## src/rtl/datapath_ctrl_if.sv

```systemverilog
// Instruction fetch and data memory handshake bundle for datapath_ctrl.
// master: instruction source / memory side; slave: the controller.
interface datapath_ctrl_if;
    logic [15:0] instruction;
    logic        instr_valid;
    logic        instr_ready;
    logic        mem_ack;
    logic        mem_req;
    logic        mem_we;

    modport master (
        output instruction,
        output instr_valid,
        input  instr_ready,
        output mem_ack,
        input  mem_req,
        input  mem_we
    );

    modport slave (
        input  instruction,
        input  instr_valid,
        output instr_ready,
        input  mem_ack,
        output mem_req,
        output mem_we
    );
endinterface

```

## src/rtl/datapath_ctrl.sv

```systemverilog
// Multicycle control FSM for the 16-bit datapath.
// Ports: clk, reset (async, active-low), bus (instr/mem handshakes),
// datapath enables/selects, illegal and mem_err pulses.
module datapath_ctrl #(
    parameter int MEM_TIMEOUT = 15
) (
    input  logic       clk,
    input  logic       reset,
    datapath_ctrl_if.slave bus,
    output logic [3:0] aluControl,
    output logic       srcRegEn,
    output logic       dstRegEn,
    output logic       immRegEn,
    output logic       resultRegEn,
    output logic       regFileEn,
    output logic       signEn,
    output logic       irS,
    output logic [1:0] mux4En,
    output logic       regImmMuxEn,
    output logic       shiftALUMuxEn,
    output logic       exMemResultEn,
    output logic [1:0] regpcCont,
    output logic       pcRegEn,
    output logic       pcRegMuxEn,
    output logic       illegal,
    output logic       mem_err
);

    typedef enum logic [2:0] {
        FETCH,
        DECODE,
        EXEC,
        WB,
        MEM,
        LDWB
    } state_t;

    localparam logic [7:0] CNT_LAST = 8'(MEM_TIMEOUT - 1);

    state_t      state;
    logic [15:0] ir;
    logic [7:0]  cnt;
    logic        run;
    logic        err_q;

    logic [3:0] op;
    logic [3:0] ext;
    logic [3:0] alu_sel;
    logic       rtype;
    logic       imm_op;
    logic       shift_op;
    logic       lshi;
    logic       mem_op;
    logic       store;
    logic       legal;
    logic       is_cmp;
    logic       ready;

    // Register/immediate fields go straight to the datapath.
    logic unused_fields;
    assign unused_fields = ^{ir[11:8], ir[3:0]};

    function automatic logic is_alu(input logic [3:0] c);
        return c inside {4'b0101, 4'b1001, 4'b1011, 4'b0001,
                         4'b0010, 4'b0011, 4'b1101};
    endfunction

    function automatic logic [3:0] alu_code(input logic [3:0] c);
        logic [3:0] r;
        r = 4'b0000;
        unique case (1'b1)
            c == 4'b0101: r = 4'b0000;
            c == 4'b1001: r = 4'b0001;
            c == 4'b0001: r = 4'b0010;
            c == 4'b0010: r = 4'b0011;
            c == 4'b0011: r = 4'b0100;
            c == 4'b1101: r = 4'b0101;
            c == 4'b1011: r = 4'b0110;
            default:      r = 4'b0000;
        endcase
        return r;
    endfunction

    always_comb begin
        op       = ir[15:12];
        ext      = ir[7:4];
        rtype    = (op == 4'b0000) && is_alu(ext);
        imm_op   = is_alu(op);
        lshi     = (op == 4'b1000) && (ext[3:1] == 3'b000);
        shift_op = lshi || ((op == 4'b1000) && (ext == 4'b0100));
        store    = (op == 4'b0100) && (ext == 4'b0100);
        mem_op   = store || ((op == 4'b0100) && (ext == 4'b0000));
        legal    = rtype || imm_op || shift_op || mem_op;
        alu_sel  = rtype ? ext : op;
        is_cmp   = (alu_sel == 4'b1011) && (rtype || imm_op);
    end

    // run keeps instr_ready low until the first edge after reset release.
    assign ready = run && (state == FETCH);

    always_ff @(posedge clk or negedge reset) begin
        if (!reset) begin
            state <= FETCH;
            ir    <= '0;
            cnt   <= '0;
            run   <= 1'b0;
            err_q <= 1'b0;
        end else begin
            run   <= 1'b1;
            err_q <= 1'b0;
            case (state)
                FETCH: begin
                    if (bus.instr_valid && ready) begin
                        ir    <= bus.instruction;
                        state <= DECODE;
                    end
                end
                DECODE: begin
                    if (!legal)      state <= FETCH;
                    else if (mem_op) state <= MEM;
                    else             state <= EXEC;
                end
                EXEC: state <= WB;
                WB:   state <= FETCH;
                MEM: begin
                    // An ack on the final allowed cycle still wins.
                    if (bus.mem_ack) begin
                        cnt   <= '0;
                        state <= store ? FETCH : LDWB;
                    end else if (cnt == CNT_LAST) begin
                        cnt   <= '0;
                        err_q <= 1'b1;
                        state <= FETCH;
                    end else begin
                        cnt <= cnt + 8'd1;
                    end
                end
                LDWB:    state <= FETCH;
                default: state <= FETCH;
            endcase
        end
    end

    logic req;
    logic we;

    always_comb begin
        req           = 1'b0;
        we            = 1'b0;
        aluControl    = 4'b0000;
        srcRegEn      = 1'b0;
        dstRegEn      = 1'b0;
        immRegEn      = 1'b0;
        resultRegEn   = 1'b0;
        regFileEn     = 1'b0;
        signEn        = 1'b0;
        irS           = 1'b0;
        mux4En        = 2'b00;
        regImmMuxEn   = 1'b0;
        shiftALUMuxEn = 1'b0;
        exMemResultEn = 1'b0;
        regpcCont     = 2'b00;
        illegal       = 1'b0;
        case (state)
            DECODE: begin
                srcRegEn = 1'b1;
                dstRegEn = 1'b1;
                immRegEn = 1'b1;
                irS      = !(op inside {4'b0000, 4'b0100, 4'b1000});
                illegal  = !legal;
            end
            EXEC: begin
                resultRegEn = 1'b1;
                if (shift_op) begin
                    shiftALUMuxEn = 1'b1;
                    regImmMuxEn   = lshi;
                end else begin
                    aluControl = alu_code(alu_sel);
                    mux4En     = rtype ? 2'b00 : 2'b01;
                    signEn     = imm_op &&
                                 (op inside {4'b0101, 4'b1001, 4'b1011});
                end
            end
            WB:   regFileEn = !is_cmp;
            MEM: begin
                req = 1'b1;
                we  = store;
            end
            LDWB: begin
                regFileEn     = 1'b1;
                exMemResultEn = 1'b1;
            end
            default: ;
        endcase
    end

    assign bus.instr_ready = ready;
    assign bus.mem_req     = req;
    assign bus.mem_we      = we;
    assign pcRegEn         = 1'b0;
    assign pcRegMuxEn      = 1'b0;
    assign mem_err         = err_q;

endmodule

```

## src/flat_wrapper.sv

```systemverilog
// flat-port wrapper written by rule: the top's interface ports become plain ports
module datapath_ctrl_flat 
#(
    parameter int MEM_TIMEOUT = 15
)
  (clk, reset, aluControl, srcRegEn, dstRegEn, immRegEn, resultRegEn, regFileEn, signEn, irS, mux4En, regImmMuxEn, shiftALUMuxEn, exMemResultEn, regpcCont, pcRegEn, pcRegMuxEn, illegal, mem_err, bus_instruction, bus_instr_valid, bus_instr_ready, bus_mem_ack, bus_mem_req, bus_mem_we);
  datapath_ctrl_if bus_i ();
  input  logic clk;
  input  logic reset;
  output logic [3:0] aluControl;
  output logic srcRegEn;
  output logic dstRegEn;
  output logic immRegEn;
  output logic resultRegEn;
  output logic regFileEn;
  output logic signEn;
  output logic irS;
  output logic [1:0] mux4En;
  output logic regImmMuxEn;
  output logic shiftALUMuxEn;
  output logic exMemResultEn;
  output logic [1:0] regpcCont;
  output logic pcRegEn;
  output logic pcRegMuxEn;
  output logic illegal;
  output logic mem_err;
  input wire logic [$bits(bus_i.instruction)-1:0] bus_instruction;
  input wire logic [$bits(bus_i.instr_valid)-1:0] bus_instr_valid;
  output wire logic [$bits(bus_i.instr_ready)-1:0] bus_instr_ready;
  input wire logic [$bits(bus_i.mem_ack)-1:0] bus_mem_ack;
  output wire logic [$bits(bus_i.mem_req)-1:0] bus_mem_req;
  output wire logic [$bits(bus_i.mem_we)-1:0] bus_mem_we;
  assign bus_i.instruction = bus_instruction;
  assign bus_i.instr_valid = bus_instr_valid;
  assign bus_instr_ready = bus_i.instr_ready;
  assign bus_i.mem_ack = bus_mem_ack;
  assign bus_mem_req = bus_i.mem_req;
  assign bus_mem_we = bus_i.mem_we;
  datapath_ctrl #(.MEM_TIMEOUT(MEM_TIMEOUT)) u_core (.clk(clk), .reset(reset), .bus(bus_i), .aluControl(aluControl), .srcRegEn(srcRegEn), .dstRegEn(dstRegEn), .immRegEn(immRegEn), .resultRegEn(resultRegEn), .regFileEn(regFileEn), .signEn(signEn), .irS(irS), .mux4En(mux4En), .regImmMuxEn(regImmMuxEn), .shiftALUMuxEn(shiftALUMuxEn), .exMemResultEn(exMemResultEn), .regpcCont(regpcCont), .pcRegEn(pcRegEn), .pcRegMuxEn(pcRegMuxEn), .illegal(illegal), .mem_err(mem_err));
endmodule
```

## config.mk

```make
export PLATFORM = asap7
export DESIGN_NAME = datapath_ctrl_flat
export DESIGN_NICKNAME = d
export VERILOG_FILES = /design/src/rtl/datapath_ctrl_if.sv /design/src/rtl/datapath_ctrl.sv /design/src/flat_wrapper.sv
export SDC_FILE = /design/constraint.sdc
export NUM_CORES = 1
export LEC_CHECK = 0
export BUFFER_PORTS_ARGS = -buffer_cell BUFx2_ASAP7_75t_R
export CORE_ASPECT_RATIO = 0.9
export CORE_MARGIN = 1
export CORE_UTILIZATION = 35
export CORNER = BC
export DETAILED_ROUTE_END_ITERATION = 8
export PLACE_DENSITY_LB_ADDON = 0.12
export SKIP_CTS_REPAIR_TIMING = 1
export SLEW_MARGIN = 20
export SYNTH_ARGS = -nofsm -noshare
export SYNTH_HDL_FRONTEND = slang
export SYNTH_SLANG_ARGS = --single-unit
```

## constraint.sdc

```tcl
# times in ps, capacitances in fF
create_clock -name clk -period 250 [get_ports clk]
set_clock_uncertainty 10 [all_clocks]
set_input_delay 62.5 -clock clk [delete_from_list [all_inputs] [get_ports clk]]
set_output_delay 62.5 -clock clk [all_outputs]
set_load 2 [all_outputs]
```

## asap7_excerpts/config.mk

```make
# From asap7/config.mk (excerpt)
# The design's config.mk overrides what is set with ?=.
export DONT_USE_CELLS          = *x1p*_ASAP7* *xp*_ASAP7*
export DONT_USE_CELLS          += SDF* ICG*
export PLACE_DENSITY ?= 0.60
export MIN_ROUTING_LAYER       ?= M2
export MIN_CLK_ROUTING_LAYER   ?= M4
export MAX_ROUTING_LAYER       ?= M7
```

## asap7_excerpts/tech.lef

```lef
# From asap7/lef/asap7_tech_1x_201209.lef (excerpt)
LAYER M2
  TYPE ROUTING ;
  DIRECTION HORIZONTAL ;
  WIDTH 0.018 ;
  PITCH 0.045 0.036 ;
END M2
LAYER M3
  TYPE ROUTING ;
  DIRECTION VERTICAL ;
  PITCH 0.036 ;
  WIDTH 0.018 ;
END M3
LAYER M4
  TYPE ROUTING ;
  DIRECTION HORIZONTAL ;
  PITCH 0.048 ;
  WIDTH 0.024 ;
END M4
LAYER M5
  TYPE ROUTING ;
  DIRECTION VERTICAL ;
  PITCH 0.048 ;
  WIDTH 0.024 ;
END M5
LAYER M6
  TYPE ROUTING ;
  DIRECTION HORIZONTAL ;
  PITCH 0.064 ;
  WIDTH 0.032 ;
END M6
LAYER M7
  TYPE ROUTING ;
  DIRECTION VERTICAL ;
  PITCH 0.064 ;
  WIDTH 0.032 ;
  TYPE ROUTING ;
  DIRECTION VERTICAL ;
END M7
# From asap7/lef/asap7sc7p5t_28_R_1x_220121a.lef (excerpt)
SITE asap7sc7p5t
  CLASS CORE ;
  SIZE 0.054 BY 0.270 ;
END asap7sc7p5t
```

## asap7_excerpts/setRC.tcl

```tcl
# From asap7/setRC.tcl (excerpt)
# kohm/um and fF/um, for estimates until the routed wires are extracted.
set_layer_rc -layer M2 -resistance 4.62311E-02 -capacitance 1.84542E-01
set_layer_rc -layer M3 -resistance 3.63251E-02 -capacitance 1.53955E-01
set_layer_rc -layer M4 -resistance 2.03083E-02 -capacitance 1.89434E-01
set_layer_rc -layer M5 -resistance 1.93005E-02 -capacitance 1.71593E-01
set_layer_rc -layer M6 -resistance 1.18619E-02 -capacitance 1.76146E-01
set_layer_rc -layer M7 -resistance 1.25311E-02 -capacitance 1.47030E-01
set_wire_rc -signal -resistance 3.23151E-02 -capacitance 1.73323E-01
set_wire_rc -clock -resistance 5.13971E-02 -capacitance 1.44549E-01
```

## asap7_excerpts/cells.lib

```liberty
/* Parts of the Liberty data used for synthesis and timing (excerpt, values as in the source).
   Cells: for some kinds of gate, the type with the most instances after synthesis (run 1). It also
   covers part of the worst setup path after synthesis (run 1). Some of that path's arcs have their
   delay table, in full. Further tables are examples, with their first few index points only. All
   files have the units and conditions of the first. Other cells, attributes and tables are omitted.
   */
/* asap7/lib/NLDM/asap7sc7p5t_INVBUF_RVT_FF_nldm_220122.lib.gz */
library (asap7sc7p5t_INVBUF_RVT_FF_nldm_211120) {
  delay_model : table_lookup;
  capacitive_load_unit (1,ff);
  leakage_power_unit : "1pW";
  time_unit : "1ps";
  voltage_unit : "1V";
  input_threshold_pct_fall : 50;
  input_threshold_pct_rise : 50;
  nom_temperature : 0;
  nom_voltage : 0.77;
  output_threshold_pct_fall : 50;
  output_threshold_pct_rise : 50;
  slew_lower_threshold_pct_fall : 10;
  slew_lower_threshold_pct_rise : 10;
  slew_upper_threshold_pct_fall : 90;
  slew_upper_threshold_pct_rise : 90;
  operating_conditions (PVT_0P77V_0C) {
    process : 1;
    temperature : 0;
    voltage : 0.77;
  }
  cell (INVx1_ASAP7_75t_R) {
    area : 0.04374;
    leakage_power () {
      value : 32.6162;
    }
    pin (Y) {
      direction : output;
      function : "!A";
    }
    pin (A) {
      direction : input;
      capacitance : 0.683716;
      rise_capacitance : 0.683678;
      fall_capacitance : 0.683716;
    }
  }
}
/* asap7/lib/NLDM/asap7sc7p5t_OA_RVT_FF_nldm_211120.lib.gz */
library (asap7sc7p5t_OA_RVT_FF_nldm_211120) {
  lu_table_template (delay_template_7x7_x1) {
    variable_1 : input_net_transition;
    variable_2 : total_output_net_capacitance;
  }
  cell (OA211x2_ASAP7_75t_R) {
    area : 0.11664;
    pin (Y) {
      direction : output;
      function : "(A1 * B * C) + (A2 * B * C)";
      timing () {
        related_pin : "A2";
        timing_sense : positive_unate;
        timing_type : combinational;
        cell_fall (delay_template_7x7_x1) {
          index_1 ("5, 10, 20, 40, 80, 160, 320");
          index_2 ("1.44, 2.88, 5.76, 11.52, 23.04, 46.08, 92.16");
          values ( \
            "22.2619, 25.0591, 29.6048, 37.3094, 51.3001, 78.3218, 131.979", \
            "23.5575, 26.3436, 30.8953, 38.6125, 52.609, 79.6357, 133.335", \
            "26.6167, 29.4031, 33.9049, 41.622, 55.6125, 82.6471, 136.315", \
            "32.2548, 35.0184, 39.5436, 47.3294, 61.2242, 88.2751, 141.917", \
            "40.6716, 43.6046, 48.3554, 56.2732, 70.4795, 97.5142, 151.143", \
            "52.8442, 56.0481, 61.1071, 69.2472, 83.2346, 110.642, 164.012", \
            "70.808, 74.3536, 79.8881, 88.4913, 102.952, 129.892, 183.625" \
          );
        }
      }
    }
    pin (A1) {
      direction : input;
      capacitance : 0.541166;
      rise_capacitance : 0.536639;
      fall_capacitance : 0.541166;
    }
    pin (A2) {
      direction : input;
      capacitance : 0.570419;
      rise_capacitance : 0.570067;
      fall_capacitance : 0.570419;
    }
    pin (B) {
      direction : input;
      capacitance : 0.437017;
      rise_capacitance : 0.437017;
      fall_capacitance : 0.430291;
    }
    pin (C) {
      direction : input;
      capacitance : 0.447261;
      rise_capacitance : 0.447261;
      fall_capacitance : 0.439142;
    }
  }
}
/* asap7/lib/NLDM/asap7sc7p5t_SIMPLE_RVT_FF_nldm_211120.lib.gz */
library (asap7sc7p5t_SIMPLE_RVT_FF_nldm_250407) {
  lu_table_template (delay_template_7x7) {
    variable_1 : input_net_transition;
    variable_2 : total_output_net_capacitance;
  }
  power_lut_template (power_template_7x7) {
    variable_1 : input_transition_time;
    variable_2 : total_output_net_capacitance;
  }
  cell (AND4x2_ASAP7_75t_R) {
    area : 0.11664;
    pin (Y) {
      direction : output;
      function : "(A * B * C * D)";
      timing () {
        related_pin : "C";
        timing_sense : positive_unate;
        timing_type : combinational;
        cell_rise (delay_template_7x7) {
          index_1 ("5, 10, 20, 40, 80, 160, 320");
          index_2 ("1.44, 2.88, 5.76, 11.52, 23.04, 46.08, 92.16");
          values ( \
            "25.9816, 29.2532, 34.5815, 43.5585, 59.6119, 90.3532, 151.238", \
            "26.7633, 30.035, 35.3594, 44.3391, 60.3978, 91.1346, 151.998", \
            "28.2123, 31.4812, 36.802, 45.783, 61.8433, 92.5866, 153.455", \
            "30.7819, 34.1187, 39.4937, 48.5091, 64.6129, 95.3696, 156.24", \
            "34.9204, 38.3055, 43.7249, 52.9051, 69.1761, 100.047, 160.919", \
            "41.2708, 44.787, 50.3954, 59.6683, 76.0056, 107.025, 168.1", \
            "50.6486, 54.4838, 60.4592, 70.0532, 86.6389, 117.699, 178.812" \
          );
        }
      }
    }
    pin (A) {
      direction : input;
      capacitance : 0.656848;
      rise_capacitance : 0.655768;
      fall_capacitance : 0.656848;
    }
    pin (B) {
      direction : input;
      capacitance : 0.613642;
      rise_capacitance : 0.613642;
      fall_capacitance : 0.602716;
    }
    pin (C) {
      direction : input;
      capacitance : 0.611367;
      rise_capacitance : 0.611367;
      fall_capacitance : 0.600087;
    }
    pin (D) {
      direction : input;
      capacitance : 0.629098;
      rise_capacitance : 0.629098;
      fall_capacitance : 0.616871;
    }
  }
  cell (NAND2x1_ASAP7_75t_R) {
    area : 0.08748;
    pin (Y) {
      direction : output;
      function : "(!A) + (!B)";
      timing () {
        related_pin : "B";
        timing_sense : negative_unate;
        timing_type : combinational;
        cell_fall (delay_template_7x7) {
          index_1 ("5, 10, 20, 40, 80, 160, 320");
          index_2 ("0.72, 1.44, 2.88, 5.76, 11.52, 23.04, 46.08");
          values ( \
            "5.07962, 6.60964, 9.56679, 15.401, 26.994, 50.1675, 96.4414", \
            "6.2146, 8.04685, 11.0664, 16.9149, 28.5445, 51.6913, 98.0291", \
            "7.52647, 9.95867, 13.8238, 19.9753, 31.6101, 54.7895, 101.113", \
            "9.01385, 12.2779, 17.3905, 25.3686, 37.7962, 60.9974, 107.375", \
            "10.4924, 14.7092, 21.5665, 32.2384, 48.427, 73.4517, 119.847", \
            "11.2839, 16.9624, 26.0131, 40.2937, 61.8858, 94.5008, 144.766", \
            "10.0819, 17.6799, 29.8127, 48.5209, 77.6413, 121.129, 186.739" \
          );
        }
      }
    }
    pin (A) {
      direction : input;
      capacitance : 1.07898;
      rise_capacitance : 1.07898;
      fall_capacitance : 1.04531;
    }
    pin (B) {
      direction : input;
      capacitance : 1.08055;
      rise_capacitance : 1.07894;
      fall_capacitance : 1.08055;
    }
  }
  cell (NOR2x1_ASAP7_75t_R) {
    area : 0.08748;
    cell_leakage_power : 45.8729;
    leakage_power () {
      value : 45.8729;
    }
    pin (Y) {
      direction : output;
      function : "(!A * !B)";
      internal_power () {
        related_pin : "B";
        rise_power (power_template_7x7) {
          index_1 ("5, 10, 20");
          index_2 ("0.72, 1.44, 2.88");
          values ( \
            "0.582777, 0.596245, 0.607077", \
            "0.567803, 0.578972, 0.593691", \
            "0.565157, 0.570824, 0.580211" \
          );
        }
      }
    }
    pin (A) {
      direction : input;
      capacitance : 1.08944;
      rise_capacitance : 1.05275;
      fall_capacitance : 1.08944;
    }
    pin (B) {
      direction : input;
      capacitance : 1.10419;
      rise_capacitance : 1.10419;
      fall_capacitance : 1.10223;
    }
  }
}
/* asap7/lib/NLDM/asap7sc7p5t_SEQ_RVT_FF_nldm_220123.lib */
library (asap7sc7p5t_SEQ_RVT_FF_nldm_220123) {
  power_lut_template (passive_power_template_7x1) {
    variable_1 : input_transition_time;
  }
  cell (DFFASRHQNx1_ASAP7_75t_R) {
    area : 0.37908;
    leakage_power () {
      value : 190.671;
    }
    pin (QN) {
      direction : output;
      function : "IQN";
    }
    pin (CLK) {
      direction : input;
      capacitance : 0.503152;
      rise_capacitance : 0.503152;
      fall_capacitance : 0.502958;
      internal_power () {
        when : "(!D * !RESETN * !SETN * !QN)";
        rise_power (passive_power_template_7x1) {
          index_1 ("5, 10");
          values ( \
            "0.3345, 0.32966" \
          );
        }
      }
    }
    pin (D) {
      direction : input;
      capacitance : 0.623429;
      rise_capacitance : 0.623429;
      fall_capacitance : 0.620511;
    }
    pin (RESETN) {
      direction : input;
      capacitance : 0.802909;
      rise_capacitance : 0.802909;
      fall_capacitance : 0.800303;
    }
    pin (SETN) {
      direction : input;
      capacitance : 1.16446;
      rise_capacitance : 1.16211;
      fall_capacitance : 1.16446;
    }
    ff (IQN,IQNN) {
      clear : "!SETN";
      clocked_on : "CLK";
      next_state : "!D";
      preset : "!RESETN";
    }
  }
}
```

* Word level (Yosys, flattened, before mapping)
Index checks and enable logic that the tools add are counted.
** Cells by class
- Multiplexer cells :: 33
- Reductions and logical operators :: 27
- Add/subtract/negate cells :: 1
- Equal/unequal tests :: 31
** Operators by type and width (number)
- 4-bit == test, second input constant :: 10
- 4-bit by 2-bit == test with 1-bit output, second input constant :: 6
- 3-bit 2-to-1 mux :: 6
- 3-bit one-hot mux with 6 select lines :: 1
- 1-bit 2-to-1 mux :: 17
- 4-bit by 3-bit == test with 1-bit output, second input constant :: 4
- 8-bit 2-to-1 mux :: 2
- 7-bit nonzero test :: 2
- 4-bit by 1-bit == test with 1-bit output, second input constant :: 3
- 4-bit 2-to-1 mux :: 3
- 3-bit one-hot mux with 4 select lines :: 1
- 1-bit logical AND :: 9
- 8-bit by 1-bit adder with 8-bit output, second input constant :: 1
- 8-bit by 4-bit == test with 1-bit output, second input constant :: 1
- 4-bit zero test :: 2
- 3-bit by 2-bit == test with 1-bit output, second input constant :: 2
- 3-bit == test, second input constant :: 2
- 3-bit zero test :: 2
- 3-bit nonzero test :: 2
- 1-bit logical OR :: 5
- 2-bit 2-to-1 mux :: 2
- 2-bit AND reduction :: 2
- 3-bit by 1-bit == test with 1-bit output, second input constant :: 1
- 1-bit zero test :: 3
- 3 further kinds :: 3
** Word-level totals
- Register bits after elaboration :: 29
- Word-level logic and storage cells :: 97
- Input port bits :: 20
- Output and inout port bits :: 25

* Depth between registers and ports, before layout
Gate-level depths: netlist (run 1).
- Word-level depth :: 8
- Gate-level depth with buffers :: 7
- Depth with buffers taken out :: 5

* Least setup slack after synthesis (run 1)
OpenSTA, ideal clock, no wires.
- Path type :: register to output
- From :: reg u_core.ir[15]
- To :: out aluControl[1]
- Setup slack :: 12.9 ps
- Buffers on the path :: 1
- Data required time :: 177.5 ps
- Arrival time :: 164.6 ps
- Cell stages (with the launch flop) :: 7
- Cells stage by stage :: DFFASRHQNx1 > BUFx6f > AND4x2 > NAND2x1 > OA211x2 > OA21x2 > OA211x2
** Between the ends
- Cells in the longest elaborated chain, start to end :: 7
- Elaborated cells on any way between the ends :: 16
- Those cells by class :: 7 x eq/ne; 4 x mux; 5 x reduce/logical
** RTL lines
- start, declared :: line datapath_ctrl.sv:41 : logic [15:0] ir;
- start signal, assigned :: line datapath_ctrl.sv:114 : ir <= bus.instruction;
- 4-bit zero test :: line datapath_ctrl.sv:87 : rtype = (op == 4'b0000) && is_alu(ext);
- 1-bit logical AND :: line datapath_ctrl.sv:87
- 4-bit 2-to-1 mux :: line datapath_ctrl.sv:94 : alu_sel = rtype ? ext : op;
- 4-bit == test (tied with other cells) :: line datapath_ctrl.sv:78 : c == 4'b1011: r = 4'b0110;
- 3-bit one-hot mux with 6 select lines :: line datapath_ctrl.sv:71 : unique case (1'b1)
- 4-bit 2-to-1 mux (*) :: line datapath_ctrl.sv:174 : if (shift_op) begin
- 4-bit 2-to-1 mux (*) :: line datapath_ctrl.sv:164 : case (state)
- end, declared :: line flat_wrapper.sv:10 : output logic [3:0] aluControl;
Every way passes the cells marked *; elsewhere a longest branch is shown, timed or not.

* Worst setup path in the final report (run 1)
- From :: reg u_core.ir[5]
- To :: out aluControl[1]
** Between the ends
- Cells in the longest elaborated chain, start to end :: 8
- Elaborated cells on any way between the ends :: 24
- Those cells by class :: 14 x eq/ne; 4 x mux; 6 x reduce/logical
** RTL lines
- 4-bit by 3-bit == test with 1-bit output (tied with other cells) :: line datapath_ctrl.sv:64 : return c inside {4'b0101, 4'b1001, 4'b1011, 4'b0001,
- 7-bit nonzero test :: line datapath_ctrl.sv:64
- 1-bit logical AND :: line datapath_ctrl.sv:87
- 4-bit 2-to-1 mux :: line datapath_ctrl.sv:94
- 4-bit == test (tied with other cells) :: line datapath_ctrl.sv:78
- 3-bit one-hot mux with 6 select lines :: line datapath_ctrl.sv:71
- 4-bit 2-to-1 mux (*) :: line datapath_ctrl.sv:174
- 4-bit 2-to-1 mux (*) :: line datapath_ctrl.sv:164
Marked as above.

* Use of the excerpt's cells after synthesis (run 1)
** Cells by type
- DFFASRHQNx1 :: number 21, area 7.961 um^2
- INVx1 :: number 21, area 0.919 um^2
- NOR2x1 :: number 18, area 1.575 um^2
- NAND2x1 :: number 5, area 0.437 um^2
- OA211x2 :: number 2, area 0.233 um^2
- AND4x2 :: number 1, area 0.117 um^2
- other types (22) :: number 113, area 10.906 um^2
- total :: number 181, area 22.147 um^2

* Worst setup path after synthesis (run 1), arc by arc
OpenSTA, ideal clock, no wires.
** Launch
- Path type :: register to output
- Launch clock arrival :: 0.0 ps
** Arc by arc
- DFFASRHQNx1 :: timing arc CLK -> QN, edge in and out rise -> rise, slew at the input 0.0 ps, output load 1.33 fF, cell delay 38.4 ps, arrival at the output 38.4 ps
- BUFx6f :: timing arc A -> Y, edge in and out rise -> rise, slew at the input 17.7 ps, output load 7.93 fF, cell delay 17.5 ps, arrival at the output 55.9 ps
- AND4x2 :: timing arc C -> Y, edge in and out rise -> rise, slew at the input 11.5 ps, output load 2.18 fF, cell delay 28.7 ps, arrival at the output 84.6 ps
- NAND2x1 :: timing arc B -> Y, edge in and out rise -> fall, slew at the input 14.3 ps, output load 3.49 fF, cell delay 13.5 ps, arrival at the output 98.1 ps
- OA211x2 :: timing arc A2 -> Y, edge in and out fall -> fall, slew at the input 19.6 ps, output load 1.11 fF, cell delay 25.9 ps, arrival at the output 124.0 ps
- OA21x2 :: timing arc A2 -> Y, edge in and out fall -> fall, slew at the input 10.4 ps, output load 0.57 fF, cell delay 16.9 ps, arrival at the output 140.9 ps
- OA211x2 :: timing arc A2 -> Y, edge in and out fall -> fall, slew at the input 6.0 ps, output load 2.00 fF, cell delay 23.6 ps, arrival at the output 164.6 ps
** At the end point
- Arrival time :: 164.6 ps
- Data required time :: 177.5 ps
- Setup slack :: 12.9 ps

==> results of run 1 <==
## area by class of cell
type                            instances  area [um2]  area share
Inverter                               22       0.991      0.0346
Tie cell                               28        1.22      0.0427
Clock buffer                            4       0.292      0.0102
Timing Repair Buffer                   59        5.23       0.183
Sequential cell                        21        7.96       0.278
Tap cell                               54        1.57      0.0549
Multi-Input combinational cell        116        11.4       0.397
## metrics by stage
stage               utilization  hold WS (ps)  power [W]  cell area (um2)  TNS [ps]
floorplan                     -          35.6   0.000595             23.3         0
global route              0.473          22.0   0.000856             28.7      -291
finish                    0.473          21.8   0.000822             28.7      -218
CTS                       0.443          22.6   0.000738             26.8      -263
global placement          0.438          42.5   0.000679             26.6         0
detailed placement        0.438          42.2   0.000678             26.6         0
## final timing paths
path | cells after the start | start | slack, ps | end
min in group clk | 2 | bus_instruction[5] | 27 | u_core.ir[5]$_DFFE_PN0P_
max in group asynchronous | 1 | reset | 190 | u_core.cnt[2]$_DFFE_PN0P_
hold / removal | 1 | reset | 22 | u_core.ir[5]$_DFFE_PN0P_
setup reg to reg | 5 | u_core.cnt[0]$_DFFE_PN0P_ | 49 | u_core.cnt[7]$_DFFE_PN0P_
setup / recovery | 6 | u_core.ir[5]$_DFFE_PN0P_ | -30 | aluControl[1]
hold reg to reg | 2 | u_core.cnt[7]$_DFFE_PN0P_ | 43 | u_core.cnt[7]$_DFFE_PN0P_
## routing by layer
layer / up-vias / global-route usage / part of all wire
M1: 706 / - / -
M5: 0 / 0.0193 / 0.040
M2: 885 / 0.137 / 0.47
M7: - / 0 / 0
M4: 18 / 0.0166 / 0.062
M6: 0 / 0 / 0
M3: 75 / 0.0890 / 0.43
## cell families after synthesis
group | after synthesis
and+or+nand+nor | 69
other | 2
xor gates and xnor gates | 1
buffers and inverters | 42
DFF | 21
AOI/OAI and AO/OA | 46
## sequential cells by signal, summed over array words and instances (netlist names)
signal and cells:
u_core.run 1, u_core.ir 8, u_core.cnt 8, u_core.mem_err 1
u_core.state 3
## cells in the final DEF, fill, tap and decap left out, drive strengths merged
cell type / count
BUF: 63
AO21: 17
AND2: 12
TIEHI: 22
OR3: 4
NOR2: 18
INV: 22
TIELO: 6
OR4: 3
AOI211: 2
OR2: 5
OR5: 1
XNOR2: 1
AO32: 3
OA211: 2
NAND2: 5
AOI21: 2
OAI21: 10
AND4: 7
OA21: 9
AO22: 1
AND3: 14
DFFASRHQN: 21
## power by group
| part | switching (W) | total [W] | internal [W] | leakage [nW] |
|---|---|---|---|---|
| clock | 0.0000390 | 0.0000605 | 0.0000215 | 0.174 |
| combinational | 0.000246 | 0.000552 | 0.000306 | 13.4 |
| sequential | 0.0000490 | 0.000209 | 0.000160 | 2.32 |
==> flow_metrics.py, run 1 <==
metrics = {
    "logic_synthesis": {
        "synth_fa_ha_area_frac": 0,
        "synthCells": 181,
        "synth_warnings": 1,
        "seq_area_frac_synth": 0.359,
        "synthArstFlopShare": 1.00,
        "synth_top_area_share": 0.359,
        "synthTopCellsByCount": "DFFASRHQNx1, INVx1, NOR2x1",
        "synth_compound_area_frac": 0.220,
        "synthFlopType": "DFFASRHQNx1",
        "avgSynthCellArea_um2": 0.122,
        "yosys.area_share.simple": 0.281,
        "synth_area_um2": 22.1,
        "synth_seq_cells": 21,
        "synth_comb_area_leader": "simple AND/OR/NAND/NOR gates",
        "yosys.area.top_type": "DFFASRHQNx1",
        "yosys.area_share.xor_xnor": 0.00724,
        "synth_area_leaders": "DFFASRHQNx1, NOR2x1, AO21x1",
        "ys_types": 28,
    },
    "critical_path": {
        "end_kind": "primary output",
        "crit_family": "simple AND/OR/NAND/NOR gates",
        "critPathRequiredTime_ps": 178,
        "crit_path_top_delay_cell": "DFFASRHQNx1",
        "cp_num_buf_inv": 1,
        "critPathMaxFanout": 5,
        "slowest_delay_ps": 57,
        "critPathKind": "reg -> out",
        "critPathLaunchType": "flop",
        "path_cells": "OR2x2, NAND2x2, OA21x2, AND4x1, OA211x2, BUFx3",
        "arrival_ps": 208,
    },
    "detailed_routing": {
        "wl_m2_um": 198,
        "drt_pass1_iterations": 3,
        "dr_wl_m3_um": 181,
        "vias_per_cell": 5.54,
        "drt_iter0_drc": 46,
        "avgRoutedWirePerCell_um": 1.39,
        "wl_m4_um": 26,
        "vias": 1684,
        "wirelength_um": 422,
        "drc_errors": 0,
        "postRouteAntennaNets": 0,
    },
    "timing": {
        "timing.final.crit_share": 1.12,
        "worst_pin_slew_ps": 102,
        "relSlewSlack": 0.683,
        "fin_ws_ps": -30.1,
        "drv_slew": 0,
        "finalHoldViolCount": 0,
        "max_freq_mhz": 3570,
        "post-route-min-period_ps": 280,
        "rsz0062_at_grt": "yes",
        "setup-violations-final": 9,
    },
    "placement": {
        "pre_cts_ws_ps": 3.09,
        "dpl.hpwl_um": 335,
        "placedCellCount": 284,
        "io_buffers": 30,
        "place_congestion": 0.540,
    },
    "status": {
        "outcome": "finished, violations left",
        "violations": "setup timing",
    },
    "clock_tree": {
        "cts_inserted_buffers": 3,
        "cts_root_buf": "BUFx2",
        "tritoncts": "done",
        "clkTransAtPathRegs_ps": 27,
        "cts.path.max_buffers": 2,
        "clock_latency_ps": 35,
        "cts_num_sinks": 21,
        "htreeDepth": 1,
    },
    "final_layout": {
        "layout.nets": 271,
        "syn2layout_area_growth_pct": 29.4,
        "final_cell_count_no_fill": 304,
        "n_fill_cell": 348,
        "drive_gt1_frac": 0.392,
        "antenna_cells": 0,
    },
    "power": {
        "power_density_mw_per_mm2": 28700,
        "vdd_drop_max_mv": 5.09,
        "leakagePower_nw": 15.9,
    },
    "floorplanning": {
        "die_w_um": 10.4,
        "die_h_um": 9.55,
        "io_pins": 45,
        "fp.coreArea_um2": 60.6,
        "fp.dieArea_um2": 99.1,
        "start_util": 0.365,
        "row_count": 27,
    },
    "grt": {
        "grt_overflow": 0,
        "grt_max_degree": 22,
        "first_global_vias": 1513,
        "grt_pass1_wl_um": 688,
        "grt.total_usage": 0.0533,
    },
    "hold_path": {
        "min_path_type": "in -> async",
    },
    "flow_run": {
        "cap_viol_max_count": 0,
    },
}
(Power assumes the default switching activity.)
==> inputs of run 2 (changes only) <==
Settings changed: CORE_UTILIZATION 35 to 45.
==> flow_metrics.py, run 2 (synthesized netlist as in run 1, its figures left out) <==
metrics = {
    "power": {
        "p_clk_frac": 0.105,
        "p_switching_w": 0.000336,
        "leakagePower_nw": 15.2,
        "p_seq_frac": 0.260,
        "total_power_w": 0.000806,
        "p_comb_frac": 0.635,
        "power_density_mw_per_mm2": 29000,
        "swShare": 0.417,
        "vdd_drop_max_mv": 4.99,
        "intPower_w": 0.000470,
    },
    "timing": {
        "relSlewSlack": 0.687,
        "timing.final.crit_share": 1.14,
        "rsz0062_at_grt": "yes",
        "worst_pin_slew_ps": 100,
        "max_freq_mhz": 3500,
        "setup-violations-final": 9,
        "post-route-min-period_ps": 286,
        "holdWs_ps": 21.9,
        "setup_tns_ps": -248,
        "fin_ws_ps": -36.1,
        "finalHoldViolCount": 0,
        "drv_slew": 0,
    },
    "floorplanning": {
        "fp.coreArea_um2": 47.6,
        "start_util": 0.465,
        "fp.dieArea_um2": 81.3,
        "io_pins": 45,
        "row_count": 24,
        "die_w_um": 9.39,
        "die_h_um": 8.66,
    },
    "critical_path": {
        "cp-startpoint": "u_core.ir[12]$_DFFE_PN0P_",
        "slowest_delay_ps": 51,
        "arrival_ps": 214,
        "r2r_slack_ps": 48,
        "path_cells": "BUFx3, AND4x1, AND3x1, AO32x1, INVx1, AND2x2, BUFx3",
        "endpoint": "mux4En[0]",
        "crit_top_cell": "BUFx3",
        "crit_path_top_delay_cell": "DFFASRHQNx1",
        "critPathKind": "reg -> out",
        "reg2reg_depth": 5,
        "end_kind": "primary output",
        "worstReg2RegEnd": "u_core.ir[14]$_DFFE_PN0P_",
        "critPathLaunchType": "flop",
        "r2r-start": "u_core.state[1]$_DFFE_PN0P_",
        "critPathMaxFanout": 3,
        "critPathRequiredTime_ps": 178,
    },
    "final_layout": {
        "final_cell_mix": "BUFx3, BUFx2, TIEHIx1, DFFASRHQNx1, INVx1",
        "final_common_cell": "BUFx3",
        "antenna_cells": 0,
        "layout.nets": 262,
        "syn2layout_area_growth_pct": 25.3,
        "drive_gt1_frac": 0.378,
        "finalInstanceArea_um2": 27.7,
        "reg.largest.list": "u_core.cnt: 8 flops, u_core.ir: 8 flops, u_core.state: 3 flops",
    },
    "hold_path": {
        "min_path_type": "in -> async",
    },
    "grt": {
        "grt_pass1_wl_um": 721,
        "grt_max_degree": 22,
        "first_global_vias": 1641,
        "grt_overflow": 0,
        "grt.total_usage": 0.0682,
    },
    "placement": {
        "pre_cts_ws_ps": 1.72,
        "io_buffers": 30,
        "place_congestion": 0.509,
        "post_dp_cell_area_um2": 26.3,
        "dpl.hpwl_um": 345,
    },
    "flow_run": {
        "cap_viol_max_count": 0,
    },
    "detailed_routing": {
        "avgRoutedWirePerCell_um": 1.51,
        "vias": 1743,
        "vias_per_cell": 6.03,
        "drt_iter0_drc": 44,
        "wirelength_um": 436,
        "postRouteAntennaNets": 0,
        "drt_pass1_iterations": 3,
        "drc_errors": 0,
    },
    "clock_tree": {
        "htreeDepth": 1,
        "tritoncts": "done",
        "cts_num_sinks": 21,
        "cts.path.max_buffers": 2,
        "clock_latency_ps": 36,
        "cts_root_buf": "BUFx2",
        "clkTransAtPathRegs_ps": 27,
        "cts_inserted_buffers": 3,
    },
    "status": {
        "outcome": "finished, violations left",
        "violations": "setup timing",
    },
}
[run 2: cell count changes in the layout (fill, tap and decap cells not counted)]
cell / change
BUFx3: -7
INVx2: +1
NOR2x1: -1
BUFx6f: -3
INVx1: -1
NOR2x2: +1
BUFx12: +1
[run 2: worst min path at each step]
stage	from	to	slack (ps)
4_1_cts	reset	u_core.cnt[1]$_DFFE_PN0P_	22
6_report	reset	u_core.ir[13]$_DFFE_PN0P_	22
5_1_grt	reset	u_core.ir[13]$_DFFE_PN0P_	22
3_5_place_dp	u_core.cnt[7]$_DFFE_PN0P_	u_core.cnt[7]$_DFFE_PN0P_	43
3_3_place_gp	u_core.cnt[7]$_DFFE_PN0P_	u_core.cnt[7]$_DFFE_PN0P_	42
2_1_floorplan	reset	u_core.cnt[0]$_DFFE_PN0P_	36
[run 2: routing by layer]
metal	vias to the layer above	GRT usage	wire length [um]
M1	688	-	-
M2	941	0.161	176
M3	93	0.128	206
M4	21	0.0223	39
M5	0	0.0213	14
M6	0	0	0
M7	-	0	0
[run 2: layout make-up]
class	instances	area (um2)
Inverter	22	1.01
Clock buffer	4	0.452
Multi-Input combinational cell	116	11.4
Tie cell	28	1.22
Timing Repair Buffer	50	4.26
Tap cell	48	1.40
Fill cell	273	19.8
Sequential cell	21	7.96
[run 2: power by group through the flow]
stage / registers [W] / clock network (W) / logic [W]
after global routing: 0.000213 / 0.0000871 / 0.000535
after CTS: 0.000214 / 0.0000850 / 0.000463
after detailed placement: 0.000217 / 0 / 0.000461
after global placement: 0.000215 / 0 / 0.000455
after floorplan: 0.000199 / 0 / 0.000396
final: 0.000210 / 0.0000844 / 0.000512
[run 2: metrics by stage]
step	util	cells
final	0.583	289
after global placement	0.554	279
after global routing	0.583	289
after detailed placement	0.554	279
after floorplan	-	207
after CTS	0.563	283
[run 2: critical path, delay by kind of cell (launching register included)]
family / cells / cell delay [ps]
flops: 1 / 51
buf+inv: 3 / 40
simple gates: 3 / 63
compound gates: 1 / 24
==> inputs of run 3 (changes only) <==
Settings changed: SETUP_SLACK_MARGIN set to 20.0.
==> flow_metrics.py, run 3 (synthesized netlist as in run 1, its figures left out) <==
metrics = {
    "detailed_routing": {
        "vias": 1782,
        "drt_pass1_iterations": 3,
        "drc_errors": 0,
        "wl_m2_um": 182,
        "wirelength_um": 453,
        "drt_iter0_drc": 34,
        "avgRoutedWirePerCell_um": 1.52,
        "postRouteAntennaNets": 0,
        "wl_m4_um": 40,
        "vias_per_cell": 5.96,
        "dr_wl_m3_um": 217,
    },
    "final_layout": {
        "layout.nets": 272,
        "finalInstanceArea_um2": 29.2,
        "drive_gt1_frac": 0.402,
        "antenna_cells": 0,
        "reg.largest.list": "u_core.cnt: 8 flops, u_core.ir: 8 flops, u_core.state: 3 flops",
        "final_cell_count_no_fill": 299,
        "n_fill_cell": 290,
        "utilization": 0.614,
        "final_common_cell": "BUFx3",
        "final_cell_mix": "BUFx3, TIEHIx1, DFFASRHQNx1, INVx1",
        "syn2layout_area_growth_pct": 31.9,
        "regArea_um2": 7.96,
        "multi_input_area_um2": 11.7,
    },
    "critical_path": {
        "reg2reg_depth": 7,
        "slowest_delay_ps": 54,
        "critPathMaxFanout": 4,
        "worstReg2RegEnd": "u_core.cnt[2]$_DFFE_PN0P_",
        "critPathRequiredTime_ps": 178,
        "arrival_ps": 214,
        "critPathLaunchType": "flop",
        "critPathKind": "reg -> out",
        "r2r_slack_ps": 42,
        "end_kind": "primary output",
        "cp_num_buf_inv": 1,
        "r2r-start": "u_core.state[0]$_DFFE_PN0P_",
        "crit_path_top_delay_cell": "DFFASRHQNx1",
        "path_cells": "AND4x2, AND4x1, OR2x2, NOR2x2, AO32x1, BUFx3",
        "crit_family": "simple AND/OR/NAND/NOR gates",
    },
    "floorplanning": {
        "die_w_um": 9.39,
        "row_count": 24,
        "fp.dieArea_um2": 81.3,
        "start_util": 0.465,
        "io_pins": 45,
        "fp.coreArea_um2": 47.6,
        "die_h_um": 8.66,
    },
    "clock_tree": {
        "clkTransAtPathRegs_ps": 25,
        "clock_latency_ps": 35,
        "tritoncts": "done",
        "cts.path.max_buffers": 2,
        "htreeDepth": 1,
        "cts_num_sinks": 21,
        "cts_root_buf": "BUFx2",
        "cts_inserted_buffers": 3,
    },
    "timing": {
        "setup-violations-final": 11,
        "max_freq_mhz": 3490,
        "drv_slew": 0,
        "worst_pin_slew_ps": 99.1,
        "fin_ws_ps": -36.2,
        "relSlewSlack": 0.690,
        "rsz0062_at_grt": "yes",
        "post-route-min-period_ps": 286,
        "holdWs_ps": 22.5,
        "finalHoldViolCount": 0,
        "timing.final.crit_share": 1.14,
    },
    "placement": {
        "io_buffers": 30,
        "place_congestion": 0.518,
        "dpl.hpwl_um": 352,
        "placedCellCount": 283,
        "pre_cts_ws_ps": 4.71,
        "post_dp_cell_area_um2": 26.7,
    },
    "power": {
        "power_density_mw_per_mm2": 28700,
        "vdd_drop_max_mv": 5.21,
        "leakagePower_nw": 17.2,
    },
    "hold_path": {
        "min_path_type": "in -> async",
    },
    "grt": {
        "grt_pass1_wl_um": 714,
        "grt.total_usage": 0.0672,
        "grt_overflow": 0,
        "first_global_vias": 1632,
        "grt_max_degree": 22,
    },
    "status": {
        "violations": "setup timing",
        "outcome": "finished, violations left",
    },
    "flow_run": {
        "cap_viol_max_count": 0,
    },
}
==> run 3: cell types whose count changed in the layout (fill, tap and decap cells not counted) <==
cell,delta
INVx1,+1
AND2x4,+2
BUFx2,-6
AND2x2,-2
INVx4,+1
AND3x1,-1
BUFx12,-1
AND3x4,+1
INVx2,-2
BUFx3,+10
BUFx6f,+7
==> run 3: layer usage <==
| layer | global-route usage | vias to the layer above | part of all wire |
|---|---|---|---|
| M1 | - | 708 | - |
| M2 | 0.160 | 963 | 0.40 |
| M3 | 0.125 | 92 | 0.48 |
| M4 | 0.0264 | 19 | 0.088 |
| M5 | 0.0161 | 0 | 0.026 |
| M6 | 0 | 0 | 0 |
| M7 | 0 | - | 0 |
==> run 3: how the worst max path moves through the flow <==
stage	slack (ps)	endpoint	depth (start not counted)	start
floorplan	16	aluControl[0]	6	u_core.ir[15]$_DFFE_PN0P_
global placement	4	illegal	7	u_core.ir[12]$_DFFE_PN0P_
detailed placement	5	aluControl[0]	6	u_core.ir[12]$_DFFE_PN0P_
CTS	-37	aluControl[0]	6	u_core.ir[12]$_DFFE_PN0P_
global route	-42	aluControl[2]	6	u_core.ir[12]$_DFFE_PN0P_
finish	-36	aluControl[2]	6	u_core.ir[12]$_DFFE_PN0P_
==> run 3: stage by stage <==
stage                     setup TNS (ps)  total power [W]
after detailed placement               0         0.000692
after global placement                 0         0.000685
final                               -266         0.000840
after floorplan                        0         0.000599
after global routing                -343         0.000870
after CTS                           -280         0.000751
==> run 3: layout make-up <==
cell class                 instances  share of cell area
multi-input combinational        116               0.400
sequential                        21               0.272
timing repair buffer              60               0.193
tap                               48              0.0479
tie                               28              0.0419
inverter                          22              0.0349
clock buffer                       4             0.00998
==> run 3: power breakdown <==
part	internal (W)	total [W]	switching, W
combinational	0.000312	0.000566	0.000254
sequential	0.000160	0.000214	0.0000536
clock	0.0000215	0.0000596	0.0000381
==> run 3: worst register-to-register path, stage by stage, from the launching register on <==
cell and delay (ps):
DFFASRHQNx1 56, INVx1 17, OR3x1 28, BUFx3 16, BUFx3 16, OR4x1 31, OAI21x1 6, AO22x1 19
